==> config.mk <==
export PLATFORM = asap7
export DESIGN_NAME = alarm_event_decoder_flat
export DESIGN_NICKNAME = d
export VERILOG_FILES = /design/src/rtl/alarm_event_decoder_if.sv /design/src/rtl/alarm_event_decoder.sv /design/src/flat_wrapper.sv
export SDC_FILE = /design/constraint.sdc
export NUM_CORES = 1
export LEC_CHECK = 0
export BUFFER_PORTS_ARGS = -buffer_cell BUFx2_ASAP7_75t_R
export CAP_MARGIN = 20
export CORE_AREA = 1 1 11.4 11.6
export CORNER = WC
export CTS_CLUSTER_DIAMETER = 25
export CTS_CLUSTER_SIZE = 20
export DETAILED_ROUTE_END_ITERATION = 7
export DIE_AREA = 0 0 12.4 12.6
export PLACE_DENSITY = 0.64
export SKIP_LAST_GASP = 1
export SYNTH_ARGS = -nofsm -noshare
export SYNTH_HDL_FRONTEND = slang
export SYNTH_SLANG_ARGS = --single-unit
==> constraint.sdc <==
# times in ps, capacitances in fF
create_clock -name clk -period 920 [get_ports clk]
set_input_delay 0 -clock clk [delete_from_list [all_inputs] [get_ports clk]]
set_output_delay 0 -clock clk [all_outputs]
set_load 2 [all_outputs]
==> src/rtl/alarm_event_decoder_if.sv <==
// Event channel between the alarm decoder and its consumer:
// a head event is presented by valid and taken with ready.
interface alarm_event_decoder_if;
  logic       evt_valid;
  logic       evt_ready;
  logic [1:0] evt_code;
  logic [5:0] evt_len;
  logic       evt_err;

  modport master (
    output evt_valid,
    output evt_code,
    output evt_len,
    output evt_err,
    input  evt_ready
  );

  modport slave (
    input  evt_valid,
    input  evt_code,
    input  evt_len,
    input  evt_err,
    output evt_ready
  );
endinterface

==> src/rtl/alarm_event_decoder.sv <==
// Measures buzzer pulses, classifies each one as an event and queues the events
// in a first-word-fall-through FIFO for a ready/valid consumer.
module alarm_event_decoder #(
  parameter int EXP_LEN = 31,
  parameter int LEN_TOL = 2,
  parameter int DEPTH   = 4
) (
  input  logic                  clk,
  input  logic                  rst,
  input  logic                  ena,
  input  logic [2:0]            buz_in,
  alarm_event_decoder_if.master ev,
  output logic [7:0]            evt_total,
  output logic                  ovf
);

  localparam int AW     = $clog2(DEPTH);
  localparam int LEN_LO = EXP_LEN - LEN_TOL;
  localparam int LEN_HI = EXP_LEN + LEN_TOL;

  localparam logic [1:0] IDLE     = 2'd0;
  localparam logic [1:0] MEASURE  = 2'd1;
  localparam logic [1:0] WAIT_LOW = 2'd2;

  localparam logic [5:0]  LEN_MAX  = 6'd63;
  localparam logic [AW:0] OCC_FULL = (AW + 1)'(DEPTH);

  logic [1:0] state, state_nx;
  logic [2:0] hot, hot_nx;
  logic [5:0] len, len_nx;

  logic       push;
  logic [8:0] push_data;

  logic [8:0]  mem [DEPTH];
  logic [AW:0] wptr, rptr;
  logic [AW:0] occ;
  logic        empty, full, pop, accept;
  logic [8:0]  head;

  function automatic logic [1:0] chan_of(input logic [2:0] pat);
    logic [1:0] c;
    c = 2'd0;
    case (pat)
      3'b001:  c = 2'd1;
      3'b010:  c = 2'd2;
      3'b100:  c = 2'd3;
      default: c = 2'd0;
    endcase
    return c;
  endfunction

  function automatic logic len_bad(input logic [5:0] l);
    return (int'(l) < LEN_LO) || (int'(l) > LEN_HI);
  endfunction

  // Event word layout: {code[1:0], len[5:0], err}
  always_comb begin
    state_nx  = state;
    hot_nx    = hot;
    len_nx    = len;
    push      = 1'b0;
    push_data = '0;
    case (state)
      IDLE: begin
        if (buz_in != 3'b000) begin
          if ($onehot(buz_in)) begin
            hot_nx   = buz_in;
            len_nx   = 6'd1;
            state_nx = MEASURE;
          end else begin
            push      = 1'b1;
            push_data = {2'd0, 6'd1, 1'b1};
            len_nx    = '0;
            state_nx  = WAIT_LOW;
          end
        end
      end
      MEASURE: begin
        if (buz_in == hot) begin
          len_nx = (len == LEN_MAX) ? len : len + 6'd1;
        end else if (buz_in == 3'b000) begin
          push      = 1'b1;
          push_data = {chan_of(hot), len, len_bad(len)};
          len_nx    = '0;
          state_nx  = IDLE;
        end else begin
          push      = 1'b1;
          push_data = {chan_of(hot), len, 1'b1};
          len_nx    = '0;
          state_nx  = WAIT_LOW;
        end
      end
      WAIT_LOW: begin
        if (buz_in == 3'b000) state_nx = IDLE;
      end
      default: begin
        state_nx = IDLE;
        len_nx   = '0;
      end
    endcase
  end

  assign occ    = wptr - rptr;
  assign empty  = (wptr == rptr);
  assign full   = (occ == OCC_FULL);
  assign pop    = ena && !empty && ev.evt_ready;
  // A pop in the same cycle frees the slot the push needs when full.
  assign accept = push && (!full || pop);

  always_ff @(posedge clk) begin
    if (rst) begin
      state     <= IDLE;
      hot       <= '0;
      len       <= '0;
      wptr      <= '0;
      rptr      <= '0;
      evt_total <= '0;
      ovf       <= 1'b0;
    end else if (ena) begin
      state <= state_nx;
      hot   <= hot_nx;
      len   <= len_nx;
      if (accept) begin
        wptr      <= wptr + 1'b1;
        evt_total <= evt_total + 8'd1;
      end
      if (push && !accept) ovf <= 1'b1;
      if (pop) rptr <= rptr + 1'b1;
    end
  end

  always_ff @(posedge clk) begin
    if (!rst && ena && accept) mem[wptr[AW-1:0]] <= push_data;
  end

  assign head         = mem[rptr[AW-1:0]];
  assign ev.evt_valid = !empty;
  assign ev.evt_code  = empty ? '0 : head[8:7];
  assign ev.evt_len   = empty ? '0 : head[6:1];
  assign ev.evt_err   = empty ? 1'b0 : head[0];

endmodule

==> src/flat_wrapper.sv <==
// flat-port wrapper written by rule: the top's interface ports become plain ports
module alarm_event_decoder_flat 
#(
  parameter int EXP_LEN = 31,
  parameter int LEN_TOL = 2,
  parameter int DEPTH   = 4
)
  (clk, rst, ena, buz_in, evt_total, ovf, ev_evt_valid, ev_evt_code, ev_evt_len, ev_evt_err, ev_evt_ready);
  alarm_event_decoder_if ev_i ();
  input  logic clk;
  input  logic rst;
  input  logic ena;
  input  logic [2:0] buz_in;
  output logic [7:0] evt_total;
  output logic ovf;
  output wire logic [$bits(ev_i.evt_valid)-1:0] ev_evt_valid;
  output wire logic [$bits(ev_i.evt_code)-1:0] ev_evt_code;
  output wire logic [$bits(ev_i.evt_len)-1:0] ev_evt_len;
  output wire logic [$bits(ev_i.evt_err)-1:0] ev_evt_err;
  input wire logic [$bits(ev_i.evt_ready)-1:0] ev_evt_ready;
  assign ev_evt_valid = ev_i.evt_valid;
  assign ev_evt_code = ev_i.evt_code;
  assign ev_evt_len = ev_i.evt_len;
  assign ev_evt_err = ev_i.evt_err;
  assign ev_i.evt_ready = ev_evt_ready;
  alarm_event_decoder #(.EXP_LEN(EXP_LEN), .LEN_TOL(LEN_TOL), .DEPTH(DEPTH)) u_core (.clk(clk), .rst(rst), .ena(ena), .buz_in(buz_in), .ev(ev_i), .evt_total(evt_total), .ovf(ovf));
endmodule
==> impl_metrics.py, run 1 <==
metrics = {
    "status": {
        "run_status": "completed",
    },
    "sta": {
        "clock_skew_ps": 9.21,
        "layout_setup_ws_ps": 376,
        "tightest_slew_ps": 246,
        "whs_ps": 11.5,
        "rsz0062_at_grt": "false",
        "fin_tns_setup_ps": 0,
        "timing.final.hold_violations": 0,
        "fmax_mhz": 1840,
        "drv_slew": 0,
        "max-slew-margin-rel_pct": 23.2,
        "fin_crit_ps": 544,
        "period_share_pct": 59.1,
        "setup_viol": 0,
    },
    "power": {
        "p_leak_uw": 0.661,
        "p_per_area_nw_per_um2": 3560,
        "irDropWorstVdd_mv": 1.70,
    },
    "setup_path": {
        "startpoint_type": "flop",
        "cp.required_ps": 992,
        "cp.arrival_ps": 616,
        "crit_type": "reg -> reg",
        "crit_slowest_cell": "DFFHQNx1",
        "crit_path_cell_trace": "XNOR2x2 > AND4x1 > OR5x1 > OR4x1 > AOI21x1",
        "path_delay_family": "simple AND/OR/NAND/NOR gates",
        "ff2ff_setup_slack_ps": 376,
        "timing.rr.end": "u_core.mem[2][4]$_DFFE_PP_",
        "critical_path.max_fanout": 14,
        "crit_buf_inv": 0,
        "r2r_cells": 5,
        "cpPeakStageDelay_ps": 158,
        "rr_startpoint": "u_core.wptr[0]$_SDFFE_PP0P_",
        "cp-end-kind": "flop",
    },
    "cells_and_area": {
        "final_common_cell": "DFFHQNx1",
        "num_antenna_cells": 0,
        "fillers": 584,
        "fin_cells": 496,
        "final_cell_mix": "63 x DFFHQNx1, 46 x BUFx2, 42 x INVx1",
        "layout-drive-gt1-share_pct": 33.3,
        "nets": 422,
        "area_growth_pct": 7.83,
    },
    "drt": {
        "first_iter_violations": 89,
        "drt-vias-per-instance": 7.00,
        "wl_m4_um": 49,
        "antenna_left": 0,
        "wirelength_um": 951,
        "vias": 3472,
        "wl_m2_um": 398,
        "dr.pass1.iters": 4,
        "wl_m3_um": 483,
        "drcViolationCount": 0,
        "wire_per_inst_um": 1.92,
    },
    "yosys": {
        "syn_area_um2": 51.9,
        "synth_area_per_cell_um2": 0.131,
        "syn_inst": 398,
        "seq_area_frac_synth_pct": 35.9,
        "syn-num-nets": 405,
        "synth-seq-cells": 64,
        "synth.distinct_cells": 37,
        "yosys_warnings": 1,
    },
    "die": {
        "fp.dieW_um": 12.4,
        "num_io_pins": 26,
        "start_util_pct": 48.8,
        "die-area_um2": 156,
        "num_rows": 38,
        "core-area_um2": 106,
        "die_h_um": 12.6,
    },
    "worst_hold_path": {
        "min_to": "u_core.state[1]$_SDFFE_PP0P_",
        "hold_path_class": "in -> reg",
        "hp-start": "ena",
        "whs_path_depth": 4,
    },
    "clock_tree": {
        "clk_latency_ps": 96,
        "cts_resized": 0,
        "cts-hold-fix-buffers": 12,
        "h-tree-depth": 3,
        "clk_pin_slew_ps": 56,
        "root_buffer": "BUFx2",
        "cts_setup_buffers": 0,
        "cts.sinks": 64,
        "tritoncts": "built",
        "cts_made_buffers": 9,
        "cts_buffer_depth": 2,
    },
    "placed_design": {
        "dpl.cell_count": 468,
        "place_ws_ps": 388,
        "place.gp.congestion": 0.542,
        "post-dp-hpwl_um": 686,
        "port_buffers": 25,
    },
    "run": {
        "maxCapViolations": 0,
    },
    "global_routing": {
        "grt_pass1_vias": 3279,
        "grt_max_degree": 37,
        "grt_util_all_layers_pct": 7.75,
        "grt_first_pass_wirelength_um": 1570,
        "overflow": 0,
    },
}
how the worst max path moves through the flow:
stage	slack, ps	depth (start not counted)	startpoint	to
after CTS	376	5	u_core.wptr[0]$_SDFFE_PP0P_	u_core.mem[2][5]$_DFFE_PP_
after floorplan	487	6	u_core.wptr[0]$_SDFFE_PP0P_	u_core.mem[2][0]$_DFFE_PP_
after global routing	354	5	u_core.wptr[0]$_SDFFE_PP0P_	u_core.mem[2][5]$_DFFE_PP_
final	376	5	u_core.wptr[0]$_SDFFE_PP0P_	u_core.mem[2][4]$_DFFE_PP_
after global placement	395	5	u_core.wptr[0]$_SDFFE_PP0P_	u_core.mem[2][2]$_DFFE_PP_
after detailed placement	388	5	u_core.wptr[0]$_SDFFE_PP0P_	u_core.mem[2][3]$_DFFE_PP_
synth_stat cells:
| cell type | n | area (um^2) |
|---|---|---|
| DFFHQNx1 | 64 | 18.7 |
| INVx1 | 42 | 1.84 |
| AOI21x1 | 39 | 4.55 |
| AND3x1 | 29 | 2.54 |
| NAND2x1 | 28 | 2.45 |
| OA211x2 | 27 | 3.15 |
| BUFx2 | 20 | 1.46 |
| OA21x2 | 20 | 2.04 |
| OR3x1 | 16 | 1.40 |
| AND4x1 | 13 | 1.33 |
| AO21x1 | 11 | 0.962 |
| OAI21x1 | 10 | 1.17 |
| OR4x1 | 10 | 1.02 |
| XNOR2x2 | 9 | 1.44 |
| NOR2x1 | 8 | 0.700 |
| AND2x2 | 7 | 0.612 |
| XOR2x2 | 7 | 1.12 |
| BUFx3 | 5 | 0.437 |
| AND3x2 | 4 | 0.408 |
| BUFx6f | 4 | 0.583 |
| NAND2x2 | 3 | 0.437 |
| OR5x1 | 3 | 0.350 |
| AND5x1 | 2 | 0.233 |
| AND5x2 | 2 | 0.583 |
| AOI211x1 | 2 | 0.350 |
| NOR3x1 | 2 | 0.321 |
| AND4x2 | 1 | 0.117 |
| AO31x2 | 1 | 0.233 |
| AOI221x1 | 1 | 0.204 |
| BUFx12f | 1 | 0.262 |
| BUFx4f | 1 | 0.117 |
| MAJx2 | 1 | 0.131 |
| NOR2x2 | 1 | 0.146 |
| OA31x2 | 1 | 0.219 |
| OR2x2 | 1 | 0.0875 |
| OR4x2 | 1 | 0.117 |
| XNOR2x1 | 1 | 0.175 |
metrics by stage:
step	power, uW	util, %	instance area, um^2
global placement	147	50.0	53.1
floorplan	142	-	51.9
CTS	200	52.7	56.0
finish	199	52.7	56.0
global route	206	52.7	56.0
detailed placement	148	50.0	53.1
worst register-to-register path, delay by kind of cell (launching register included):
family	cells	stage delay, ps
XOR/XNOR	1	80
AO/OA/AOI/OAI	1	32
flip-flops	1	158
AND/OR/NAND/NOR	3	251
logic make-up (layout without fill, tap and decap cells):
logic type               Yosys count  after routing  synth area share [%]
XOR/XNOR                          17             17                  5.28
AO/OA/AOI/OAI                    112            112                  24.8
AND/OR/NAND/NOR                  131            131                  24.7
adder cells (fa/ha/maj)            1              1                 0.253
buffers and inverters             73             95                  9.04
flip-flops                        64             64                  35.9
area by class of cell:
class | count | area [um^2] | area share (%)
clock inverter | 4 | 0.350 | 0.625
inverter | 42 | 1.84 | 3.28
tap | 76 | 2.22 | 3.96
sequential | 64 | 18.7 | 33.3
clock buffer | 12 | 1.65 | 2.94
timing repair buffer | 37 | 2.70 | 4.82
multi-input combinational | 261 | 28.6 | 51.0
flip-flops by register name (all words and copies together), names as in the netlist, named ones only:
| signal | count |
|---|---|
| u_core.state | 2 |
| u_core.wptr | 3 |
| u_core.rptr | 3 |
| u_core.evt_total | 8 |
| u_core.hot | 3 |
| u_core.len | 6 |
| u_core.mem | 36 |
| u_core.ovf | 1 |
where the power goes:
part	total, uW	switching (uW)	internal, uW
clock network	54.0	25.7	28.2
logic	46.1	20.2	25.4
registers	99.2	11.7	87.3
layer usage:
| layer | vias to the layer above | share of wire (%) | GRT usage [%] |
|---|---|---|---|
| M1 | 1425 | - | - |
| M2 | 1905 | 42 | 17.6 |
| M3 | 120 | 51 | 15.8 |
| M4 | 22 | 5.2 | 1.92 |
| M5 | 0 | 2.0 | 2.43 |
| M6 | 0 | 0 | 0 |
| M7 | - | 0 | 0 |
No activity file was read; power rests on OpenSTA's default activity.
==> run 2, diff against run 1 <==
Clock period 920 ps to 510 ps, I/O delays scaled along.
==> impl_metrics.py, run 2 (same netlist as run 1, synthesis figures left out) <==
metrics = {
    "status": {
        "run_status": "completed",
    },
    "setup_path": {
        "crit_slowest_cell": "DFFHQNx1",
        "cp.required_ps": 581,
        "rr_startpoint": "u_core.wptr[1]$_SDFFE_PP0P_",
        "critical_path.max_fanout": 19,
        "crit_type": "reg -> reg",
        "path_delay_family": "simple AND/OR/NAND/NOR gates",
        "crit_buf_inv": 0,
        "crit_path_cell_trace": "XOR2x2 > OR4x1 > AND5x2 > NAND2x2 > AOI21x1",
        "cp.arrival_ps": 547,
        "startpoint_type": "flop",
        "crit_path_start": "u_core.wptr[1]$_SDFFE_PP0P_",
        "cpPeakStageDelay_ps": 126,
        "cp-end-kind": "flop",
    },
    "die": {
        "num_io_pins": 26,
        "num_rows": 38,
        "start_util_pct": 48.8,
        "die_h_um": 12.6,
        "core-area_um2": 106,
        "fp.dieW_um": 12.4,
        "die-area_um2": 156,
    },
    "cells_and_area": {
        "largest_reg_flops": 36,
        "num_antenna_cells": 0,
        "final_common_cell": "DFFHQNx1",
        "nets": 429,
        "final_cell_mix": "63 x DFFHQNx1, 54 x BUFx2, 42 x INVx1",
        "multi_input_area_um2": 28.6,
        "area_growth_pct": 8.95,
        "fillers": 571,
        "layout-drive-gt1-share_pct": 34.4,
        "regArea_um2": 18.7,
        "final_cell_area_um2": 56.6,
    },
    "sta": {
        "setup_viol": 0,
        "clock_skew_ps": 8.92,
        "rsz0062_at_grt": "false",
        "max-slew-margin-rel_pct": 23.9,
        "period_share_pct": 93.4,
        "tightest_slew_ps": 243,
        "fin_tns_setup_ps": 0,
        "timing.final.hold_violations": 0,
        "fin_crit_ps": 476,
        "fmax_mhz": 2100,
        "drv_slew": 0,
    },
    "clock_tree": {
        "cts-hold-fix-buffers": 11,
        "cts.sinks": 64,
        "cts_buffer_depth": 2,
        "cts_setup_buffers": 0,
        "cts_made_buffers": 9,
        "h-tree-depth": 3,
        "root_buffer": "BUFx2",
        "clk_latency_ps": 96,
        "cts_resized": 0,
        "tritoncts": "built",
        "clk_pin_slew_ps": 54,
    },
    "drt": {
        "drt-vias-per-instance": 7.04,
        "dr.pass1.iters": 4,
        "antenna_left": 0,
        "wire_per_inst_um": 1.91,
        "vias": 3539,
        "wirelength_um": 959,
        "first_iter_violations": 109,
        "drcViolationCount": 0,
    },
    "placed_design": {
        "place.gp.congestion": 0.545,
        "post-dp-hpwl_um": 692,
        "post_dp_cell_area_um2": 53.7,
        "port_buffers": 25,
    },
    "power": {
        "p_per_area_nw_per_um2": 6420,
        "irDropWorstVdd_mv": 2.85,
        "p_leak_uw": 0.670,
    },
    "global_routing": {
        "grt_util_all_layers_pct": 7.82,
        "grt_max_degree": 37,
        "grtUsagem4_pct": 2.38,
        "grt_first_pass_wirelength_um": 1590,
        "use_m3_pct": 15.5,
        "overflow": 0,
        "grt_pass1_vias": 3385,
        "grt_util_m2_pct": 18.2,
        "grt_most_used_layer": "M2",
    },
    "worst_hold_path": {
        "hold_path_class": "in -> reg",
        "hp-start": "ev_evt_ready",
    },
    "run": {
        "maxCapViolations": 0,
    },
}
[run 2: stage by stage]
stage / utilization (%) / total power, uW / cells / hold WS [ps] / worst slack, ps
4_1_cts: 53.2 / 365 / 503 / 15.1 / 35.6
5_1_grt: 53.2 / 375 / 503 / 12.1 / 14.1
6_report: 53.2 / 363 / 503 / 17.4 / 33.8
3_3_place_gp: 50.5 / 267 / 476 / 76.2 / 50.0
3_5_place_dp: 50.5 / 268 / 476 / 77.0 / 48.5
2_1_floorplan: - / 256 / 398 / 15.7 / 76.9
[run 2: worst min-delay path: stages]
cell and delay (ps):
BUFx2 19, BUFx2 25, NAND2x1 11, AND4x1 26
AO21x1 32, AND2x2 29
[run 2: cell type report]
class                           count  share of cell area, %
Timing Repair Buffer               44                   5.67
Clock inverter                      2                  0.258
Sequential cell                    64                   33.0
Clock buffer                       14                   3.40
Multi-Input combinational cell    261                   50.5
Tap cell                           76                   3.92
Inverter                           42                   3.25
[run 2: routing by layer]
metal	share of wire (%)	wire length [um]	up-vias
M1	-	-	1438
M2	42	398	1950
M3	50	480	131
M4	6.7	64	20
M5	1.7	16	0
M6	0	0	0
M7	0	0	-
[run 2: path summary, 6_finish.rpt]
path / to / slack [ps] / cells after the start
hold / removal: u_core.ovf$_SDFFE_PP0P_ / 17 / 6
setup reg to reg: u_core.mem[3][5]$_DFFE_PP_ / 34 / 5
setup / recovery: u_core.mem[3][5]$_DFFE_PP_ / 34 / 5
hold reg to reg: u_core.mem[3][4]$_DFFE_PP_ / 77 / 1
[run 2: power breakdown]
group | switching [uW] | internal [uW] | total, uW | leakage, uW
clock | 43.7 | 56.5 | 100 | 0.0375
sequential | 20.4 | 157 | 178 | 0.190
combinational | 37.9 | 46.7 | 85.1 | 0.443
total | 102 | 261 | 363 | 0.670
==> run 3, diff against run 2 <==
Settings changed: ABC_AREA set to 1, CORE_AREA 1 1 11.4 11.6 to 1 1 11.8 12, DIE_AREA 0 0 12.4 12.6 to 0 0 12.8 13, PLACE_DENSITY 0.64 to 0.63.
Clock period 510 ps to 540 ps, I/O delays scaled along.
==> impl_metrics.py, run 3 <==
metrics = {
    "drt": {
        "drt-vias-per-instance": 6.53,
        "vias": 3733,
        "first_iter_violations": 77,
        "wire_per_inst_um": 1.72,
        "dr.pass1.iters": 2,
        "wl_m2_um": 421,
        "antenna_left": 0,
        "wl_m4_um": 51,
        "drcViolationCount": 0,
        "wirelength_um": 984,
        "wl_m3_um": 485,
    },
    "cells_and_area": {
        "area_growth_pct": 11.0,
        "final_cell_area_um2": 61.4,
        "largest_reg_flops": 36,
        "fillers": 631,
        "layout-drive-gt1-share_pct": 31.7,
        "multi_input_area_um2": 31.4,
        "nets": 494,
        "final_cell_mix": "80 x OAI21x1, 71 x INVx1, 64 x DFFHQNx1",
        "final_common_cell": "OAI21x1",
        "num_antenna_cells": 0,
        "regArea_um2": 18.7,
    },
    "clock_tree": {
        "h-tree-depth": 3,
        "tritoncts": "built",
        "root_buffer": "BUFx4",
        "clk_pin_slew_ps": 34,
        "cts.sinks": 64,
        "cts_setup_buffers": 0,
        "clk_latency_ps": 92,
        "cts_resized": 0,
        "cts_buffer_depth": 2,
        "cts-hold-fix-buffers": 15,
        "cts_made_buffers": 9,
    },
    "yosys": {
        "seq_area_frac_synth_pct": 33.8,
        "synth_comb_area_leader": "compound AO/OA/AOI/OAI gates",
        "synth_most_common_cell": "OAI21x1",
        "synth_xor_area_share_pct": 3.85,
        "syn_inst": 443,
        "synth-simple-area-share_pct": 19.6,
        "synth_common_cells": "80 x OAI21x1, 71 x INVx1, 64 x DFFHQNx1",
        "synthArstFlopShare_pct": 0,
        "synth-seq-cells": 64,
        "synth.distinct_cells": 32,
        "yosys-top-cells-area": "DFFHQNx1 34%, OAI21x1 17%, OA21x2 9.6%, INVx1 5.6%, NAND2x1 4.7%",
        "synth_compound_area_share_pct": 33.4,
        "syn_area_um2": 55.3,
        "synth_area_per_cell_um2": 0.125,
        "synthFlopType": "DFFHQNx1",
        "synth_top_area_cell": "DFFHQNx1",
        "syn-num-nets": 450,
        "synthAdderAreaFrac_pct": 0,
        "yosys_warnings": 1,
        "yosysTopAreaCellShare_pct": 33.8,
    },
    "placed_design": {
        "port_buffers": 25,
        "place.gp.congestion": 0.543,
        "post-dp-hpwl_um": 759,
        "post_dp_cell_area_um2": 58.5,
    },
    "die": {
        "fp.dieW_um": 12.8,
        "num_io_pins": 26,
        "num_rows": 40,
        "core-area_um2": 116,
        "die_h_um": 13,
        "start_util_pct": 47.6,
        "die-area_um2": 166,
    },
    "sta": {
        "period_share_pct": 90.4,
        "timing.final.hold_violations": 0,
        "tightest_slew_ps": 200,
        "drv_slew": 0,
        "max-slew-margin-rel_pct": 37.5,
        "fin_tns_setup_ps": 0,
        "clock_skew_ps": 6.97,
        "fmax_mhz": 2050,
        "rsz0062_at_grt": "false",
        "setup_viol": 0,
        "fin_crit_ps": 488,
    },
    "run": {
        "maxCapViolations": 0,
    },
    "global_routing": {
        "grt_util_all_layers_pct": 7.70,
        "grt_max_degree": 19,
        "overflow": 0,
        "grt_pass1_vias": 3447,
        "grt_first_pass_wirelength_um": 1630,
    },
    "power": {
        "p_leak_uw": 0.791,
        "irDropWorstVdd_mv": 1.84,
        "p_per_area_nw_per_um2": 4420,
    },
    "status": {
        "run_status": "completed",
    },
    "setup_path": {
        "startpoint_type": "flop",
        "crit_type": "reg -> reg",
        "cp-end-kind": "flop",
        "cp.required_ps": 606,
        "critical_path.max_fanout": 13,
        "r2r_cells": 8,
        "cp.arrival_ps": 554,
    },
    "worst_hold_path": {
        "hold_path_class": "in -> reg",
        "whs_path_depth": 3,
    },
}
==> run 3: changes by cell type after synthesis, moves of 4 or more <==
cell     before  now
AND3x1       29   13
XNOR2x2       9    5
NOR2x1        8   23
OAI21x1      10   80
NAND3x1       0    5
AND4x1       13    2
BUFx2        20    9
INVx1        42   71
OR3x1        16   11
OA21x2       20   52
AOI21x1      39   16
NOR2x2        1    5
OR4x1        10    0
OA211x2      27    0
==> run 3: where the power goes <==
part | switching (uW) | leakage (uW) | internal, uW
Sequential | 3.84 | 0.164 | 121
Combinational | 38.0 | 0.596 | 24.3
Clock | 39.4 | 0.0301 | 44.1
Total | 81.2 | 0.791 | 189
==> run 3: cell type report <==
type | instances | share of cell area (%)
inverters | 75 | 5.49
clock inverters | 1 | 0.119
clock buffers | 15 | 2.78
flip-flops and latches | 64 | 30.4
multi-input cells | 286 | 51.2
well taps | 80 | 3.80
repair buffers | 51 | 6.18
==> run 3: critical path, stage by stage, from the launching register on <==
cell and delay, ps:
DFFHQNx1 118, XNOR2x1 57, NAND2x2 27, OAI21x1 30, NAND2x2 51, INVx4 25
NOR2x2 65, NAND3x2 58, OAI21x1 29
==> run 3: metrics by stage <==
stage	std cells	hold WS [ps]	setup slack, ps	util, %	power [uW]
after global placement	541	53.0	62.4	50.4	190
final	572	6.29	51.8	52.9	271
after CTS	572	4.80	48.2	52.9	273
after floorplan	443	12.2	96.4	-	184
after global routing	572	5.49	29.1	52.9	280
after detailed placement	541	54.1	52.9	50.4	191
==> run 3: routing by layer <==
metal | part of all wire (%) | track usage [%]
M2 | 43 | 17.6
M3 | 49 | 15.3
M4 | 5.2 | 2.06
M5 | 2.6 | 2.56
M6 | 0 | 0
M7 | 0 | 0
==> run 3: cells by family after synthesis <==
family / after synthesis
buffers and inverters: 93
and+or+nand+nor: 106
AOI/OAI and AO/OA: 167
DFF: 64
xor gates and xnor gates: 13
==> run 3: path summary, 6_finish.rpt <==
kind                                from                          to  slack, ps
max          u_core.wptr[0]$_SDFFE_PP0P_  u_core.mem[1][7]$_DFFE_PP_         52
min                                  ena  u_core.hot[1]$_SDFFE_PP0P_          6
max reg2reg  u_core.wptr[0]$_SDFFE_PP0P_  u_core.mem[1][7]$_DFFE_PP_         52
min reg2reg   u_core.mem[3][4]$_DFFE_PP_  u_core.mem[3][4]$_DFFE_PP_         90
